--- src/rtl/apb_regfile_slave_if.sv ---
// APB bus bundle for apb_regfile_slave.
// Signals: PSEL/PENABLE/PWRITE/PADDR/PWDATA (master -> slave),
//          PRDATA/PREADY/PSLVERR (slave -> master).
// Modports: master (bus initiator), slave (register file).
interface apb_regfile_slave_if #(
    parameter int unsigned ADDR_WIDTH = 32,
    parameter int unsigned DATA_WIDTH = 32
);
    logic                  PSEL;
    logic                  PENABLE;
    logic                  PWRITE;
    logic [ADDR_WIDTH-1:0] PADDR;
    logic [DATA_WIDTH-1:0] PWDATA;
    logic [DATA_WIDTH-1:0] PRDATA;
    logic                  PREADY;
    logic                  PSLVERR;

    modport master (
        output PSEL, PENABLE, PWRITE, PADDR, PWDATA,
        input  PRDATA, PREADY, PSLVERR
    );

    modport slave (
        input  PSEL, PENABLE, PWRITE, PADDR, PWDATA,
        output PRDATA, PREADY, PSLVERR
    );
endinterface

--- src/rtl/apb_regfile_slave.sv ---
// APB register-file slave with a fixed number of wait states.
// Register 0 is a read-only ID, register 1 a read-only STATUS word
// ([15:0] completed-OK count, [31:16] error count), the rest are R/W.
// Ports:
//   HCLK   - sole clock, rising edge
//   HRESET - synchronous active-high reset
//   apb    - APB slave modport (PSEL, PENABLE, PWRITE, PADDR, PWDATA in;
//            PRDATA, PREADY, PSLVERR out, all registered)
// DATA_WIDTH is expected to be at least 32 so STATUS fits.
module apb_regfile_slave #(
    parameter int unsigned           ADDR_WIDTH  = 32,
    parameter int unsigned           DATA_WIDTH  = 32,
    parameter logic [ADDR_WIDTH-1:0] BASE_ADDR   = ADDR_WIDTH'(32'h100),
    parameter int unsigned           NUM_REGS    = 8,
    parameter int unsigned           WAIT_STATES = 2,
    parameter logic [DATA_WIDTH-1:0] ID_VALUE    = DATA_WIDTH'(32'hA5B0_0001)
) (
    input logic               HCLK,
    input logic               HRESET,
    apb_regfile_slave_if.slave apb
);

    localparam int unsigned           IDX_W   = $clog2(NUM_REGS);
    localparam logic [ADDR_WIDTH-1:0] SPAN    = ADDR_WIDTH'(4 * NUM_REGS);
    localparam logic [3:0]            WS_LOAD = 4'((WAIT_STATES == 0) ? 0 : WAIT_STATES - 1);

    typedef enum logic [1:0] {StIdle, StWait, StResp} state_e;

    state_e                state_q;
    logic [3:0]            cnt_q;
    logic [ADDR_WIDTH-1:0] addr_q;
    logic                  write_q;
    logic [DATA_WIDTH-1:0] wdata_q;
    logic                  err_q;
    logic [15:0]           ok_cnt_q;
    logic [15:0]           err_cnt_q;
    logic [DATA_WIDTH-1:0] regs_q [NUM_REGS];
    logic [DATA_WIDTH-1:0] prdata_q;
    logic                  pready_q;
    logic                  pslverr_q;

    // Decode works on the live bus in IDLE (setup cycle) and on the latched
    // transfer otherwise, so the zero-wait case can load PRDATA at setup.
    logic [ADDR_WIDTH-1:0] sel_addr;
    logic                  sel_write;
    logic [ADDR_WIDTH-1:0] offset;
    logic [IDX_W-1:0]      sel_idx;
    logic                  sel_err;
    logic [DATA_WIDTH-1:0] sel_rdata;

    always_comb begin
        sel_addr  = (state_q == StIdle) ? apb.PADDR : addr_q;
        sel_write = (state_q == StIdle) ? apb.PWRITE : write_q;
        offset    = sel_addr - BASE_ADDR;
        sel_idx   = offset[IDX_W+1:2];
        sel_err   = 1'b0;
        if (!((sel_addr >= BASE_ADDR) && (offset < SPAN))) begin
            sel_err = 1'b1;
        end else if (offset[1:0] != 2'b00) begin
            sel_err = 1'b1;
        end else if (sel_write && (sel_idx < IDX_W'(2))) begin
            sel_err = 1'b1;
        end
        if (sel_idx == '0) begin
            sel_rdata = ID_VALUE;
        end else if (sel_idx == IDX_W'(1)) begin
            sel_rdata = DATA_WIDTH'({err_cnt_q, ok_cnt_q});
        end else begin
            sel_rdata = regs_q[sel_idx];
        end
    end

    always_ff @(posedge HCLK) begin
        if (HRESET) begin
            state_q   <= StIdle;
            cnt_q     <= '0;
            addr_q    <= '0;
            write_q   <= 1'b0;
            wdata_q   <= '0;
            err_q     <= 1'b0;
            ok_cnt_q  <= '0;
            err_cnt_q <= '0;
            prdata_q  <= '0;
            pready_q  <= 1'b0;
            pslverr_q <= 1'b0;
            for (int i = 0; i < int'(NUM_REGS); i++) begin
                regs_q[i] <= '0;
            end
        end else begin
            // Outputs are only non-zero during the single RESP cycle.
            prdata_q  <= '0;
            pready_q  <= 1'b0;
            pslverr_q <= 1'b0;
            unique case (state_q)
                StIdle: begin
                    if (apb.PSEL && !apb.PENABLE) begin
                        addr_q  <= apb.PADDR;
                        write_q <= apb.PWRITE;
                        wdata_q <= apb.PWDATA;
                        err_q   <= sel_err;
                        if (WAIT_STATES == 0) begin
                            state_q   <= StResp;
                            pready_q  <= 1'b1;
                            pslverr_q <= sel_err;
                            prdata_q  <= (sel_err || apb.PWRITE) ? '0 : sel_rdata;
                        end else begin
                            state_q <= StWait;
                            cnt_q   <= WS_LOAD;
                        end
                    end
                end
                StWait: begin
                    if (!apb.PSEL) begin
                        state_q <= StIdle;
                    end else if (apb.PENABLE) begin
                        if (cnt_q == '0) begin
                            state_q   <= StResp;
                            pready_q  <= 1'b1;
                            pslverr_q <= err_q;
                            prdata_q  <= (err_q || write_q) ? '0 : sel_rdata;
                        end else begin
                            cnt_q <= cnt_q - 4'd1;
                        end
                    end
                end
                StResp: begin
                    state_q <= StIdle;
                    // Dropping PSEL here aborts: no commit, no count update.
                    if (apb.PSEL) begin
                        if (err_q) begin
                            if (err_cnt_q != 16'hFFFF) begin
                                err_cnt_q <= err_cnt_q + 16'd1;
                            end
                        end else begin
                            if (ok_cnt_q != 16'hFFFF) begin
                                ok_cnt_q <= ok_cnt_q + 16'd1;
                            end
                            if (write_q) begin
                                regs_q[sel_idx] <= wdata_q;
                            end
                        end
                    end
                end
                default: state_q <= StIdle;
            endcase
        end
    end

    assign apb.PRDATA  = prdata_q;
    assign apb.PREADY  = pready_q;
    assign apb.PSLVERR = pslverr_q;

endmodule

--- src/flat_wrapper.sv ---
// flat-port wrapper written by rule: the top's interface ports become plain ports
module apb_regfile_slave_flat 
#(
    parameter int unsigned           ADDR_WIDTH  = 32,
    parameter int unsigned           DATA_WIDTH  = 32,
    parameter logic [ADDR_WIDTH-1:0] BASE_ADDR   = ADDR_WIDTH'(32'h100),
    parameter int unsigned           NUM_REGS    = 8,
    parameter int unsigned           WAIT_STATES = 2,
    parameter logic [DATA_WIDTH-1:0] ID_VALUE    = DATA_WIDTH'(32'hA5B0_0001)
)
  (HCLK, HRESET, apb_PSEL, apb_PENABLE, apb_PWRITE, apb_PADDR, apb_PWDATA, apb_PRDATA, apb_PREADY, apb_PSLVERR);
  apb_regfile_slave_if #(.ADDR_WIDTH(ADDR_WIDTH), .DATA_WIDTH(DATA_WIDTH)) apb_i ();
  input logic HCLK;
  input logic HRESET;
  input wire logic [$bits(apb_i.PSEL)-1:0] apb_PSEL;
  input wire logic [$bits(apb_i.PENABLE)-1:0] apb_PENABLE;
  input wire logic [$bits(apb_i.PWRITE)-1:0] apb_PWRITE;
  input wire logic [$bits(apb_i.PADDR)-1:0] apb_PADDR;
  input wire logic [$bits(apb_i.PWDATA)-1:0] apb_PWDATA;
  output wire logic [$bits(apb_i.PRDATA)-1:0] apb_PRDATA;
  output wire logic [$bits(apb_i.PREADY)-1:0] apb_PREADY;
  output wire logic [$bits(apb_i.PSLVERR)-1:0] apb_PSLVERR;
  assign apb_i.PSEL = apb_PSEL;
  assign apb_i.PENABLE = apb_PENABLE;
  assign apb_i.PWRITE = apb_PWRITE;
  assign apb_i.PADDR = apb_PADDR;
  assign apb_i.PWDATA = apb_PWDATA;
  assign apb_PRDATA = apb_i.PRDATA;
  assign apb_PREADY = apb_i.PREADY;
  assign apb_PSLVERR = apb_i.PSLVERR;
  apb_regfile_slave #(.ADDR_WIDTH(ADDR_WIDTH), .DATA_WIDTH(DATA_WIDTH), .BASE_ADDR(BASE_ADDR), .NUM_REGS(NUM_REGS), .WAIT_STATES(WAIT_STATES), .ID_VALUE(ID_VALUE)) u_core (.HCLK(HCLK), .HRESET(HRESET), .apb(apb_i));
endmodule
--- config.mk ---
export PLATFORM = ihp-sg13g2
export DESIGN_NAME = apb_regfile_slave_flat
export DESIGN_NICKNAME = d
export VERILOG_FILES = /design/src/rtl/apb_regfile_slave_if.sv /design/src/rtl/apb_regfile_slave.sv /design/src/flat_wrapper.sv
export SDC_FILE = /design/constraint.sdc
export NUM_CORES = 1
export LEC_CHECK = 0
export BUFFER_PORTS_ARGS = -buffer_cell sg13g2_buf_2
export CORE_UTILIZATION = 55
export DETAILED_ROUTE_END_ITERATION = 6
export PLACE_DENSITY = 0.77
export RECOVER_POWER = 25
export SYNTH_ARGS = -nofsm -noshare
export SYNTH_HDL_FRONTEND = slang
export SYNTH_SLANG_ARGS = --single-unit
--- constraint.sdc ---
create_clock -name HCLK -period 3.4 [get_ports HCLK]
set_input_delay 0 -clock HCLK [delete_from_list [all_inputs] [get_ports HCLK]]
set_output_delay 0 -clock HCLK [all_outputs]
set_load 0.05 [all_outputs]
## Yosys cells after proc, flatten, opt, wreduce, memory -nomap -nowiden

Memories as Yosys holds them, arrays and structs flattened.
Index checks and enable logic that the tools add are counted.

| cells by class | value |
|---|---|
| $add $sub $neg | 4 |
| magnitude comparators | 3 |
| equal/unequal tests | 11 |
| muxes and demuxes | 29 |
| bitwise operators | 5 |
| reductions and logical operators | 20 |

Operators with widths:

| kind | count |
|---|---|
| 2-to-1 mux 32 bit | 4 |
| adder 16 x 1 -> 16 bit, second input constant | 2 |
| >= comparator 32 x 9 -> 1 bit, second input constant | 1 |
| < comparator 32 x 6 -> 1 bit, second input constant | 1 |
| != test 16 bit, second input constant | 2 |
| OR reduction 32 bit | 1 |
| subtractor 32 x 9 -> 32 bit, second input constant | 1 |
| 2-to-1 mux 4 bit | 4 |
| 2-to-1 mux 1 bit | 14 |
| 2-to-1 mux 2 bit | 4 |
| != test 2 bit, second input constant | 4 |
| one-hot mux 4 bit (2 select lines) | 1 |
| AND reduction 4 bit | 2 |
| OR reduction 7 bit | 1 |
| OR reduction 6 bit | 1 |
| NOT 1 bit | 5 |
| AND reduction 5 bit | 1 |
| OR reduction 5 bit | 1 |
| zero test 4 bit | 1 |
| one-hot mux 2 bit (2 select lines) | 1 |
| nonzero test 2 bit | 2 |
| OR reduction 4 bit | 1 |
| subtractor 4 x 1 -> 4 bit, second input constant | 1 |
| == test 3 x 1 -> 1 bit, second input constant | 1 |
| other kinds (13) | 15 |

| storage, ports and cells | value |
|---|---|
| flip-flop bits (word level) | 138 |
| RAM bits | 256 |
| input bits | 69 |
| output and inout bits | 34 |
| logic and storage cells | 85 |
| memories kept | 1 |

Memories:

| name | words | width | rd ports | clocked after memory_dff | write ports | line | RTL |
|---|---|---|---|---|---|---|---|
| u_core.regs_q | 8 | 32 | 1 | 0 | 8 | apb_regfile_slave.sv:37 | `logic [DATA_WIDTH-1:0] regs_q [NUM_REGS];` |

## Logic depth before layout (Yosys ltp)

Gate-level depths: netlist of the first run.

| depth | value |
|---|---|
| depth after elaboration | 8 |
| depth in mapped cells | 11 |
| depth with buffers taken out | 5 |

## Worst setup path before layout of the first run

Ideal clock, no wire load.

| timing path | value |
|---|---|
| path type | register -> register |
| from | reg u_core.cnt_q[0] |
| to | reg u_core.prdata_q[10], in the netlist u_core.apb.PRDATA[10] |
| setup time | 0.121 ns |
| arrival time | 1.170 ns |
| slack | 2.109 ns |
| cell stages (with the launch flop) | 11 |
| buffers on the path | 5 |
| period minus slack after synthesis | 1.291 ns |
| cell sequence | dfrbpq_1 > buf_4 > nor4_2 > and4_1 > buf_2 > nand3b_1 > buf_4 > or2_1 > buf_8 > buf_16 > a21oi_2 |

| on the way | value |
|---|---|
| word-level cells in the longest chain between the ends | 3 |

RTL lines:

| element | line | RTL |
|---|---|---|
| start: declaration | apb_regfile_slave.sv:30 | `logic [3:0] cnt_q;` |
| start signal: assignment | apb_regfile_slave.sv:122 | `cnt_q <= cnt_q - 4'd1;` |
| zero test 4 bit | apb_regfile_slave.sv:116 | `if (cnt_q == '0) begin` |
| NOT 1 bit (no line) | -- |  |
| OR reduction 7 bit (no line) | -- |  |
| end signal: assignment | apb_regfile_slave.sv:105 | `prdata_q <= (sel_err \|\| apb.PWRITE) ? '0 : sel_rdata;` |
| end signal: assignment | apb_regfile_slave.sv:120 | `prdata_q <= (err_q \|\| write_q) ? '0 : sel_rdata;` |
| end: declaration | apb_regfile_slave.sv:38 | `logic [DATA_WIDTH-1:0] prdata_q;` |

Every way passes these cells.
A chain may end at the register's enable or synchronous reset.

## Worst setup path after layout of the first run

| timing path | value |
|---|---|
| from | reg u_core.state_q[1] |
| to | reg u_core.prdata_q[13], in the netlist u_core.apb.PRDATA[13] |

| on the way | value |
|---|---|
| word-level cells in the longest chain between the ends | 5 |
| elaborated cells on any way between the ends | 10 |
| classes of those cells | 1 x add/sub; 2 x eq/ne; 2 x mux; 1 x bitwise; 3 x reduce/logical; 1 x memory |

RTL lines:

| element | line | RTL |
|---|---|---|
| start: declaration | apb_regfile_slave.sv:29 | `state_e state_q;` |
| start signal: assignment | apb_regfile_slave.sv:75 | `state_q <= StIdle;` |
| start signal: assignment | apb_regfile_slave.sv:102 | `state_q <= StResp;` |
| start signal: assignment | apb_regfile_slave.sv:107 | `state_q <= StWait;` |
| zero test 2 bit | apb_regfile_slave.sv:52 | `sel_addr = (state_q == StIdle) ? apb.PADDR : addr_q;` |
| 2-to-1 mux 32 bit | apb_regfile_slave.sv:52 |  |
| subtractor 32 x 9 -> 32 bit | apb_regfile_slave.sv:54 | `offset = sel_addr - BASE_ADDR;` |
| memory read (8 x 32 bit) (tied with other cells) | -- |  |
| 2-to-1 mux 32 bit / OR reduction 7 bit (equally long branches) | -- |  |

Parallel ways exist; a longest one is shown, timed or not.

==> results.cfg, run 1 <==
[min_path]
hp-class = in2reg
hold_depth = 5
min_from = apb_PADDR[7]
worstHoldEndpoint = u_core.err_q

[detailed_routing]
first_iter_violations = 539
wl_um = 53300
first_pass_iters = 4
metal2_length_um = 29500
avgViaCountPerCell = 5.68
wl_per_cell_um = 26.1
ant_nets = 0
num_vias = 11600
drc = 0
wl_metal3_um = 22500
maxUsedRoutingLayer = Metal5
metal4_length_um = 1260

[die]
ios = 103
initial_core_util_pct = 55.6
nWellTaps = 0
fp.dieArea_sq_um = 71700
rows = 61
coreArea_sq_um = 53600
die-height_um = 268
die_width_um = 268

[worst_setup_path]
cpPeakStageDelay_ps = 280
cp_max_fo = 8
rrSetupSlack_ps = 1270
cpMaxStageDelayCell = nor2_1
cp.arrival_ps = 2320
cp-start-kind = flip-flop
r2r-start = u_core.state_q[1]
required_ps = 3590
crit_chain = nor2_1 > mux2_1 > buf_1 > buf_1 > buf_1 > buf_1 > mux2_1 > a22oi_1 > a21oi_2
reg2reg_depth = 9
endpoint_kind = flip-flop
cpMostUsedCell = buf_1
rr_endpoint = u_core.apb.PRDATA[13]
path_class = reg2reg

[yosys]
yosys.cell_count.top_type = dfrbpq_1
syn_avg_cell_area_sq_um = 19.2
ys_warn_count = 1
synth_cell_types = 32
yosys-top-cells-count = dfrbpq_1 (324), mux2_1 (274), nor2b_1 (196)
synth_cells = 1553
synth_ff_type = dfrbpq_1
synth_area_leader_cell = dfrbpq_1
yosys_register_bits = 324
yosys-top-cells-area = dfrbpq_1 (53%), mux2_1 (17%), nor2b_1 (6.0%)
syn_area_sq_um = 29800
synth_top_area_share_pct = 53.3
seq_area_frac_synth_pct = 53.3

[global_route]
track_usage_pct = 9.70
gr-total-overflow = 0
grt_pass1_vias = 12300
grt_max_degree = 9
antenna_found_initial = 0
grt_first_pass_wirelength_um = 84200

[sta]
finalSetupTns_ps = 0
fin_crit_sh_pct = 62.5
max_freq_mhz = 470
fin_crit_ps = 2130
layout_setup_ws_ps = 1270
relSlewSlack_pct = 69.8
skew_ps = 4.85
max_slew.worst_pin.slew_ps = 758
rsz0062_at_grt = false
drv_fanout = 0
setup_viol = 0
whs_ps = 95.3
hold_viol_final = 0
drv_slew = 0

[finish]
syn2layout_area_growth_pct = 19.5
antennaDiodeCount = 0
final_area_sq_um = 35600
regArea_sq_um = 15900
nFillCells = 2443
multi_input_area_sq_um = 11900
drive_gt1_share_pct = 7.43
fin_nets = 2108

[placed_design]
io_buffers = 102
place_ws_ps = 1300
dpl.hpwl_um = 39800
gp_congestion = 0.502
placed_area_sq_um = 32200

[flow_run]
maxCapViolations = 0

[clock_tree]
cts-htree-levels = 3
postCtsSetupRepairBufs = 0
ctsResizeCount = 0
tritoncts = built
worstSkewPairLatency_ps = 320
numCtsBuffers = 50
clk_pin_slew_ps = 30
root_buffer = buf_8
cts.sinks = 324
clockBufferDepth = 3

[status]
status = completed

[power_and_ir_drop]
vdd_drop_max_mv = 4.27
p_total_mw = 8.96
p_leak_nw = 1360
powerDensity_nw_per_um2 = 252
-- logic make-up (layout without fill, tap and decap cells) --
kind of cell | after synthesis | count (layout) | synth area share (%)
flip-flops | 324 | 324 | 53.3
buffers and inverters | 224 | 393 | 6.74
AND/OR/NAND/NOR | 517 | 517 | 15.4
other | 1 | 324 | 0.0244
multiplexers | 274 | 274 | 16.7
AO/OA/AOI/OAI | 200 | 200 | 7.23
XOR/XNOR | 13 | 13 | 0.633
-- through the flow --
step | utilization (%) | instances
2_1_floorplan | - | 1876
3_3_place_gp | 60.2 | 1922
3_5_place_dp | 60.2 | 1922
4_1_cts | 66.6 | 2045
5_1_grt | 66.5 | 2045
6_report | 66.5 | 2045
-- where the power goes --
part	total, mW	internal, mW	switching, mW
logic	0.354	0.143	0.211
clock network	3.37	2.24	1.14
registers	5.24	5.21	0.0308
total	8.96	7.58	1.38
-- worst max-delay path by stage --
stage,end,from
final,u_core.apb.PRDATA[13],u_core.state_q[1]
after global routing,u_core.apb.PRDATA[12],u_core.state_q[0]
after CTS,u_core.apb.PRDATA[13],u_core.state_q[0]
after detailed placement,u_core.apb.PRDATA[13],u_core.state_q[1]
after global placement,u_core.wdata_q[13],u_core.state_q[0]
after floorplan,u_core.apb.PRDATA[10],u_core.cnt_q[0]
-- placed cells by master (no fill, tap or decap), types with 35 or more instances in the layout --
| cell | count |
|---|---|
| buf_2 | 69 |
| mux2_1 | 274 |
| nor2b_1 | 196 |
| nand2_1 | 139 |
| buf_16 | 48 |
| dfrbpq_1 | 324 |
| buf_1 | 171 |
| and2_1 | 35 |
| dlygate4sd3_1 | 65 |
| a22oi_1 | 59 |
| tiehi | 324 |
| a21oi_1 | 83 |
-- cell type report --
class / instances / share of cell area [%]
clock buffers: 57 / 6.71
clock inverters: 1 / 0.0306
inverters: 30 / 0.459
multi-input cells: 1004 / 33.4
flip-flops and latches: 324 / 44.6
tie cells: 324 / 6.60
repair buffers: 305 / 8.22
-- worst max-delay path: cells and delay by family, from the launching register on --
| kind | cells | cell delay, ps |
|---|---|---|
| mux | 2 | 430 |
| simple gates | 1 | 280 |
| flops | 1 | 220 |
| buf+inv | 4 | 900 |
| compound gates | 2 | 180 |
-- state kept, by name, summed over array words and instances, names as in the netlist --
| signal | flops |
|---|---|
| u_core.addr_q | 26 |
| u_core.apb.PREADY | 1 |
| u_core.wdata_q | 32 |
| u_core.write_q | 1 |
| u_core.err_q | 1 |
| u_core.state_q | 2 |
| u_core.regs_q | 192 |
| u_core.ok_cnt_q | 16 |
| u_core.err_cnt_q | 16 |
| u_core.apb.PSLVERR | 1 |
| u_core.cnt_q | 4 |
| u_core.apb.PRDATA | 32 |
-- routing by layer --
| metal | vias to the layer above | GRT usage (%) |
|---|---|---|
| Metal1 | 6159 | - |
| Metal2 | 5260 | 25.1 |
| Metal3 | 195 | 14.7 |
| Metal4 | 2 | 0.114 |
| Metal5 | - | 0 |
-- what timing repair did --
item,in CTS,in global routing
hold endpoints to repair,66,0
endpoints found under the setup margin,0,0
hold buffers,65,0
No activity file was read; power rests on OpenSTA's default activity.
==> run 2, diff against run 1 <==
--- a/config.mk
+++ b/config.mk
@@ -5,10 +5,11 @@
 export SDC_FILE = /design/constraint.sdc
 export NUM_CORES = 1
 export LEC_CHECK = 0
+export ABC_AREA = 1
 export BUFFER_PORTS_ARGS = -buffer_cell sg13g2_buf_2
 export CORE_UTILIZATION = 55
 export DETAILED_ROUTE_END_ITERATION = 6
-export PLACE_DENSITY = 0.77
+export PLACE_DENSITY = 0.78
 export RECOVER_POWER = 25
 export SYNTH_ARGS = -nofsm -noshare
 export SYNTH_HDL_FRONTEND = slang
==> constraint.sdc (replaced) <==
create_clock -name HCLK -period 2.1 [get_ports HCLK]
set_input_delay 0 -clock HCLK [delete_from_list [all_inputs] [get_ports HCLK]]
set_output_delay 0 -clock HCLK [all_outputs]
set_load 0.05 [all_outputs]
==> run 2 against run 1 <==
  * Area after synthesis decreased by 11%
  * Non-clock buffer count up 26
  * Global-route usage is 2.0 points higher
  * Cell area fell by 5.5%
  * Critical path type unchanged
==> results.cfg, run 2 <==
[status]
status = completed

[finish]
largest_reg_flops = 192
syn2layout_area_growth_pct = 26.9
antennaDiodeCount = 0
final_cell_mix = dfrbpq_1 (324), tiehi (324), nand2_1 (293)
drive_gt1_share_pct = 8.56
top_register = u_core.regs_q
fin_nets = 2237

[sta]
relSlewSlack_pct = 79.0
drv_slew = 0
setup_viol = 0
fin_crit_sh_pct = 93.0
max_slew.worst_pin.slew_ps = 527
finalSetupTns_ps = 0
max_freq_mhz = 512
hold_viol_final = 0
drv_fanout = 0
rsz0062_at_grt = false
fin_crit_ps = 1950
skew_ps = 7.16

[detailed_routing]
drc = 0
ant_nets = 0
wl_um = 58400
first_iter_violations = 1073
first_pass_iters = 5
wl_metal3_um = 25900
wl_per_cell_um = 26.9
avgViaCountPerCell = 5.84
metal2_length_um = 29900
metal4_length_um = 2620
num_vias = 12700

[yosys]
synth_compound_area_share_pct = 17.4
synth_cell_types = 31
syn_avg_cell_area_sq_um = 17.0
synth_top_area_share_pct = 59.8
synthMuxAreaShare_pct = 1.91
seq_area_frac_synth_pct = 59.8
synth_cells = 1565
synthXorXnorAreaFrac_pct = 0.438
yosys-top-cells-area = dfrbpq_1 (60%), o21ai_1 (9.9%), nand2_1 (8.0%)
synth_area_leader_cell = dfrbpq_1
synth_ff_type = dfrbpq_1
yosys_register_bits = 324
synthSimpleGateAreaFrac_pct = 14.4
synth_comb_area_leader = compound AO/OA/AOI/OAI gates
syn_area_sq_um = 26500
yosys-top-cells-count = dfrbpq_1 (324), nand2_1 (293), o21ai_1 (289)
yosys.cell_count.top_type = dfrbpq_1
ys_warn_count = 1

[global_route]
track_usage_pct = 11.7
antenna_found_initial = 0
grt_pass1_vias = 12700
grt_first_pass_wirelength_um = 89900
gr-total-overflow = 0
grt_max_degree = 9

[clock_tree]
tritoncts = built
ctsResizeCount = 0
clk_pin_slew_ps = 30
cts-htree-levels = 3
worstSkewPairLatency_ps = 320
numCtsBuffers = 50
cts.sinks = 324
root_buffer = buf_8
clockBufferDepth = 3

[worst_setup_path]
cpPeakStageDelay_ps = 430
critPathBufInv = 2
cp.arrival_ps = 2130
cp_max_fo = 7
crit_family = simple AND/OR/NAND/NOR gates
crit_chain = inv_1 > nor4_1 > nand3_1 > nor2_2 > nand2_1 > buf_4 > o21ai_1
endpoint_kind = flip-flop
path_class = reg2reg
required_ps = 2270
cp-start-kind = flip-flop
cpMaxStageDelayCell = nand2_1

[die]
coreArea_sq_um = 47300
ios = 103
nWellTaps = 0
initial_core_util_pct = 56.1
fp.dieArea_sq_um = 64800
die_width_um = 255
die-height_um = 255
rows = 57

[min_path]
hp-class = in2reg

[power_and_ir_drop]
p_total_mw = 14.6
vdd_drop_max_mv = 19.9
powerDensity_nw_per_um2 = 435
p_leak_nw = 1060

[placed_design]
dpl.hpwl_um = 42300
io_buffers = 102
gp_congestion = 0.563

[flow_run]
maxCapViolations = 0
==> run 2: changes by cell type in the layout (fill, tap and decap cells not counted), sizes merged, moves of 16 or more <==
cell,change
o21ai,+280
mux2,-246
nor2b,-187
nand2,+161
inv,+102
a21oi,+40
and2,-32
nor2,+32
buf,+28
a22oi,-25
a21o,-16
==> run 2: cell type report <==
cell class,count,area (sq um)
Sequential cell,324,15900
Timing Repair Buffer,331,3260
Multi-Input combinational cell,1005,9060
Fill cell,2122,13600
Tie cell,324,2350
Inverter,132,720
Clock inverter,1,10.9
Clock buffer,57,2390
==> run 2: metrics by stage <==
step | utilization (%) | std cells | hold WS, ps | instance area (sq um) | setup slack, ps
2_1_floorplan | - | 1888 | 99.2 | 28900 | 651
3_3_place_gp | 64.0 | 2049 | 165 | 30300 | 62.1
3_5_place_dp | 64.0 | 2049 | 164 | 30300 | 56.6
4_1_cts | 71.3 | 2170 | 17.2 | 33700 | 19.1
5_1_grt | 71.2 | 2174 | 43.2 | 33700 | 1.44
6_report | 71.2 | 2174 | 40.9 | 33700 | 146
==> run 2: report_power, final <==
group	switching (mW)	internal, mW
Combinational	0.481	0.231
Clock	1.83	3.62
Sequential	0.0199	8.46
Total	2.33	12.3
==> run 2: tightest hold or removal path: cells and delay by family <==
family	cells	cell delay (ps)
AOI/OAI and AO/OA	2	110
and+or+nand+nor	1	80
buffers and inverters	2	140
==> run 2: layer usage <==
layer | part of all wire [%] | up-vias | track usage (%)
Metal5 | 0.055 | - | 0
Metal1 | - | 6417 | -
Metal3 | 44 | 427 | 18.7
Metal4 | 4.5 | 3 | 0.360
Metal2 | 51 | 5850 | 29.0
==> run 2: what timing repair did <==
action                     in CTS  in global routing
setup endpoints to repair       0                 14
setup buffers                   0                  4
hold endpoints to repair       67                  0
hold buffers                   63                  0
==> run 2: logic make-up after synthesis <==
logic type / after synthesis
buf+inv: 235
xor+xnor: 8
compound gates: 488
flops: 324
mux: 28
simple gates: 481
other cells: 1
==> run 2: final timing paths <==
path | from | end | slack (ps) | cells past startpoint
setup / recovery | u_core.state_q[1] | u_core.regs_q[7][7] | 150 | 7
hold / removal | apb_PSEL | u_core.state_q[0] | 40 | 5
setup reg to reg | u_core.state_q[1] | u_core.regs_q[7][7] | 150 | 7
hold reg to reg | u_core.cnt_q[3] | u_core.cnt_q[3] | 280 | 1
==> run 3, diff against run 2 <==
--- a/config.mk
+++ b/config.mk
@@ -5,11 +5,10 @@
 export SDC_FILE = /design/constraint.sdc
 export NUM_CORES = 1
 export LEC_CHECK = 0
-export ABC_AREA = 1
 export BUFFER_PORTS_ARGS = -buffer_cell sg13g2_buf_2
 export CORE_UTILIZATION = 55
 export DETAILED_ROUTE_END_ITERATION = 6
-export PLACE_DENSITY = 0.78
+export PLACE_DENSITY = 0.86
 export RECOVER_POWER = 25
 export SYNTH_ARGS = -nofsm -noshare
 export SYNTH_HDL_FRONTEND = slang
==> run 3 against run 2 <==
  * Combinational power fell by 17%
  * Die area increased by 11%
  * First-iteration DRC count down 28%
  * Flip-flop and latch count is the same
  * Non-clock buffer count is 15 lower
  * Clock power hardly changed
  * Sequential share of layout area fell by 2.7 points
  * Highest routed layer unchanged
  * Routed wire length fell by 3.3%
  * Via count shrank 5.0%
  * Core utilization decreased by 4.5 points
  * Critical path type unchanged
  * Clock skew up 2.0 ps
==> results.cfg, run 3 (synthesis gave the netlist of run 1 again) <==
[sta]
rsz0062_at_grt = false
relSlewSlack_pct = 83.9
fin_crit_sh_pct = 84.3
hold_viol_final = 0
max_freq_mhz = 565
layout_setup_ws_ps = 329
max_slew.worst_pin.slew_ps = 402
fin_crit_ps = 1770
drv_fanout = 0
setup_viol = 0
skew_ps = 9.17
drv_slew = 0
finalSetupTns_ps = 0

[worst_setup_path]
cp_max_fo = 8
cpPeakStageDelay_ps = 440
cpMostUsedCell = buf_1
crit_chain = nor2_1 > buf_1 > nand3_1 > buf_1 > nor4_1 > dlygate4sd3_1 > a221oi_1
endpoint_kind = flip-flop
rrSetupSlack_ps = 330
path_class = reg2reg
cpMaxStageDelayCell = dlygate4sd3_1
cp-start-kind = flip-flop
cp.arrival_ps = 1950
required_ps = 2280

[detailed_routing]
metal4_length_um = 2050
metal2_length_um = 30900
wl_um = 56500
drc = 0
avgViaCountPerCell = 5.87
first_pass_iters = 5
wl_per_cell_um = 27.5
ant_nets = 0
wl_metal3_um = 23400
num_vias = 12100
first_iter_violations = 773

[die]
fp.dieArea_sq_um = 71700
nWellTaps = 0
initial_core_util_pct = 55.6
rows = 61
die_width_um = 268
coreArea_sq_um = 53600
ios = 103
die-height_um = 268

[clock_tree]
ctsResizeCount = 0
cts-htree-levels = 3
tritoncts = built
numCtsBuffers = 50
cts.sinks = 324
root_buffer = buf_8
worstSkewPairLatency_ps = 320
clockBufferDepth = 3
clk_pin_slew_ps = 30

[placed_design]
place_inst = 1935
place_ws_ps = 368
dpl.hpwl_um = 41000
gp_congestion = 0.522
io_buffers = 102

[power_and_ir_drop]
vdd_drop_max_mv = 10.8
powerDensity_nw_per_um2 = 407
p_leak_nw = 1360

[global_route]
gr-total-overflow = 0
use_metal2_pct = 26.6
use_metal4_pct = 0.414
grtUsagemetal3_pct = 15.3
grt_max_degree = 9
grt_first_pass_wirelength_um = 88300
antenna_found_initial = 0
track_usage_pct = 10.3
grt-busiest-layer = Metal2
grt_pass1_vias = 12500

[finish]
fin_cells = 2056
syn2layout_area_growth_pct = 20.0
drive_gt1_share_pct = 8.46
fin_nets = 2119
largest_reg_flops = 192
final_cell_mix = dfrbpq_1 (324), tiehi (324), mux2_1 (274)
antennaDiodeCount = 0
top_register = u_core.regs_q

[min_path]
hp-class = in2reg

[flow_run]
maxCapViolations = 0

[status]
status = completed
-- run 3: cell count changes in the layout (fill, tap and decap cells not counted), moves of 57 or more --
cell,delta
mux2_1,+246
nand2_1,-154
o21ai_1,-280
inv_1,-101
a21oi_1,-57
nor2b_1,+187
-- run 3: critical path: cells and delay by family, from the launching register on --
family | cells | cell delay (ps)
buffers and inverters | 3 | 830
AND/OR/NAND/NOR | 3 | 510
flip-flops | 1 | 220
AO/OA/AOI/OAI | 1 | 70
-- run 3: final timing paths --
kind | startpoint | endpoint | cells past startpoint
worst min-delay path | HRESET | u_core.state_q[1] | 3
worst max-delay path | u_core.state_q[0] | u_core.err_q | 7
worst min register to register | u_core.addr_q[23] | u_core.addr_q[23] | 2
worst max register to register | u_core.state_q[0] | u_core.err_q | 7
-- run 3: area by class of cell --
cell class                 count  area [sq um]
timing repair buffer         316          3050
tie                          324          2350
clock inverter                 1          10.9
clock buffer                  57          2390
fill                        2386         17800
sequential                   324         15900
multi-input combinational   1004         11900
inverter                      30           163
-- run 3: metrics by stage --
stage / util (%) / instance area [sq um] / total power, mW / hold slack (ps)
finish: 66.7 / 35700 / 14.6 / 34.0
global route: 66.7 / 35700 / 14.9 / 21.4
CTS: 66.8 / 35800 / 14.5 / 11.1
detailed placement: 60.4 / 32400 / 9.04 / 175
global placement: 60.4 / 32400 / 9.02 / 171
floorplan: - / 32100 / 8.89 / 104
-- run 3: repair_timing --
item,CTS,global route
setup buffers,0,0
endpoints found under the hold margin,64,0
hold buffers,63,0
setup endpoints to repair,0,0
-- run 3: metal layers --
layer,vias up,part of all wire (%)
Metal3,331,42
Metal4,4,3.6
Metal2,5548,55
Metal5,-,0.099
Metal1,6179,-
-- run 3: report_power, final --
part,total [mW],internal (mW),switching [mW]
Clock,5.48,3.62,1.86
Combinational,0.591,0.235,0.356
Sequential,8.48,8.43,0.0514
Total,14.6,12.3,2.27
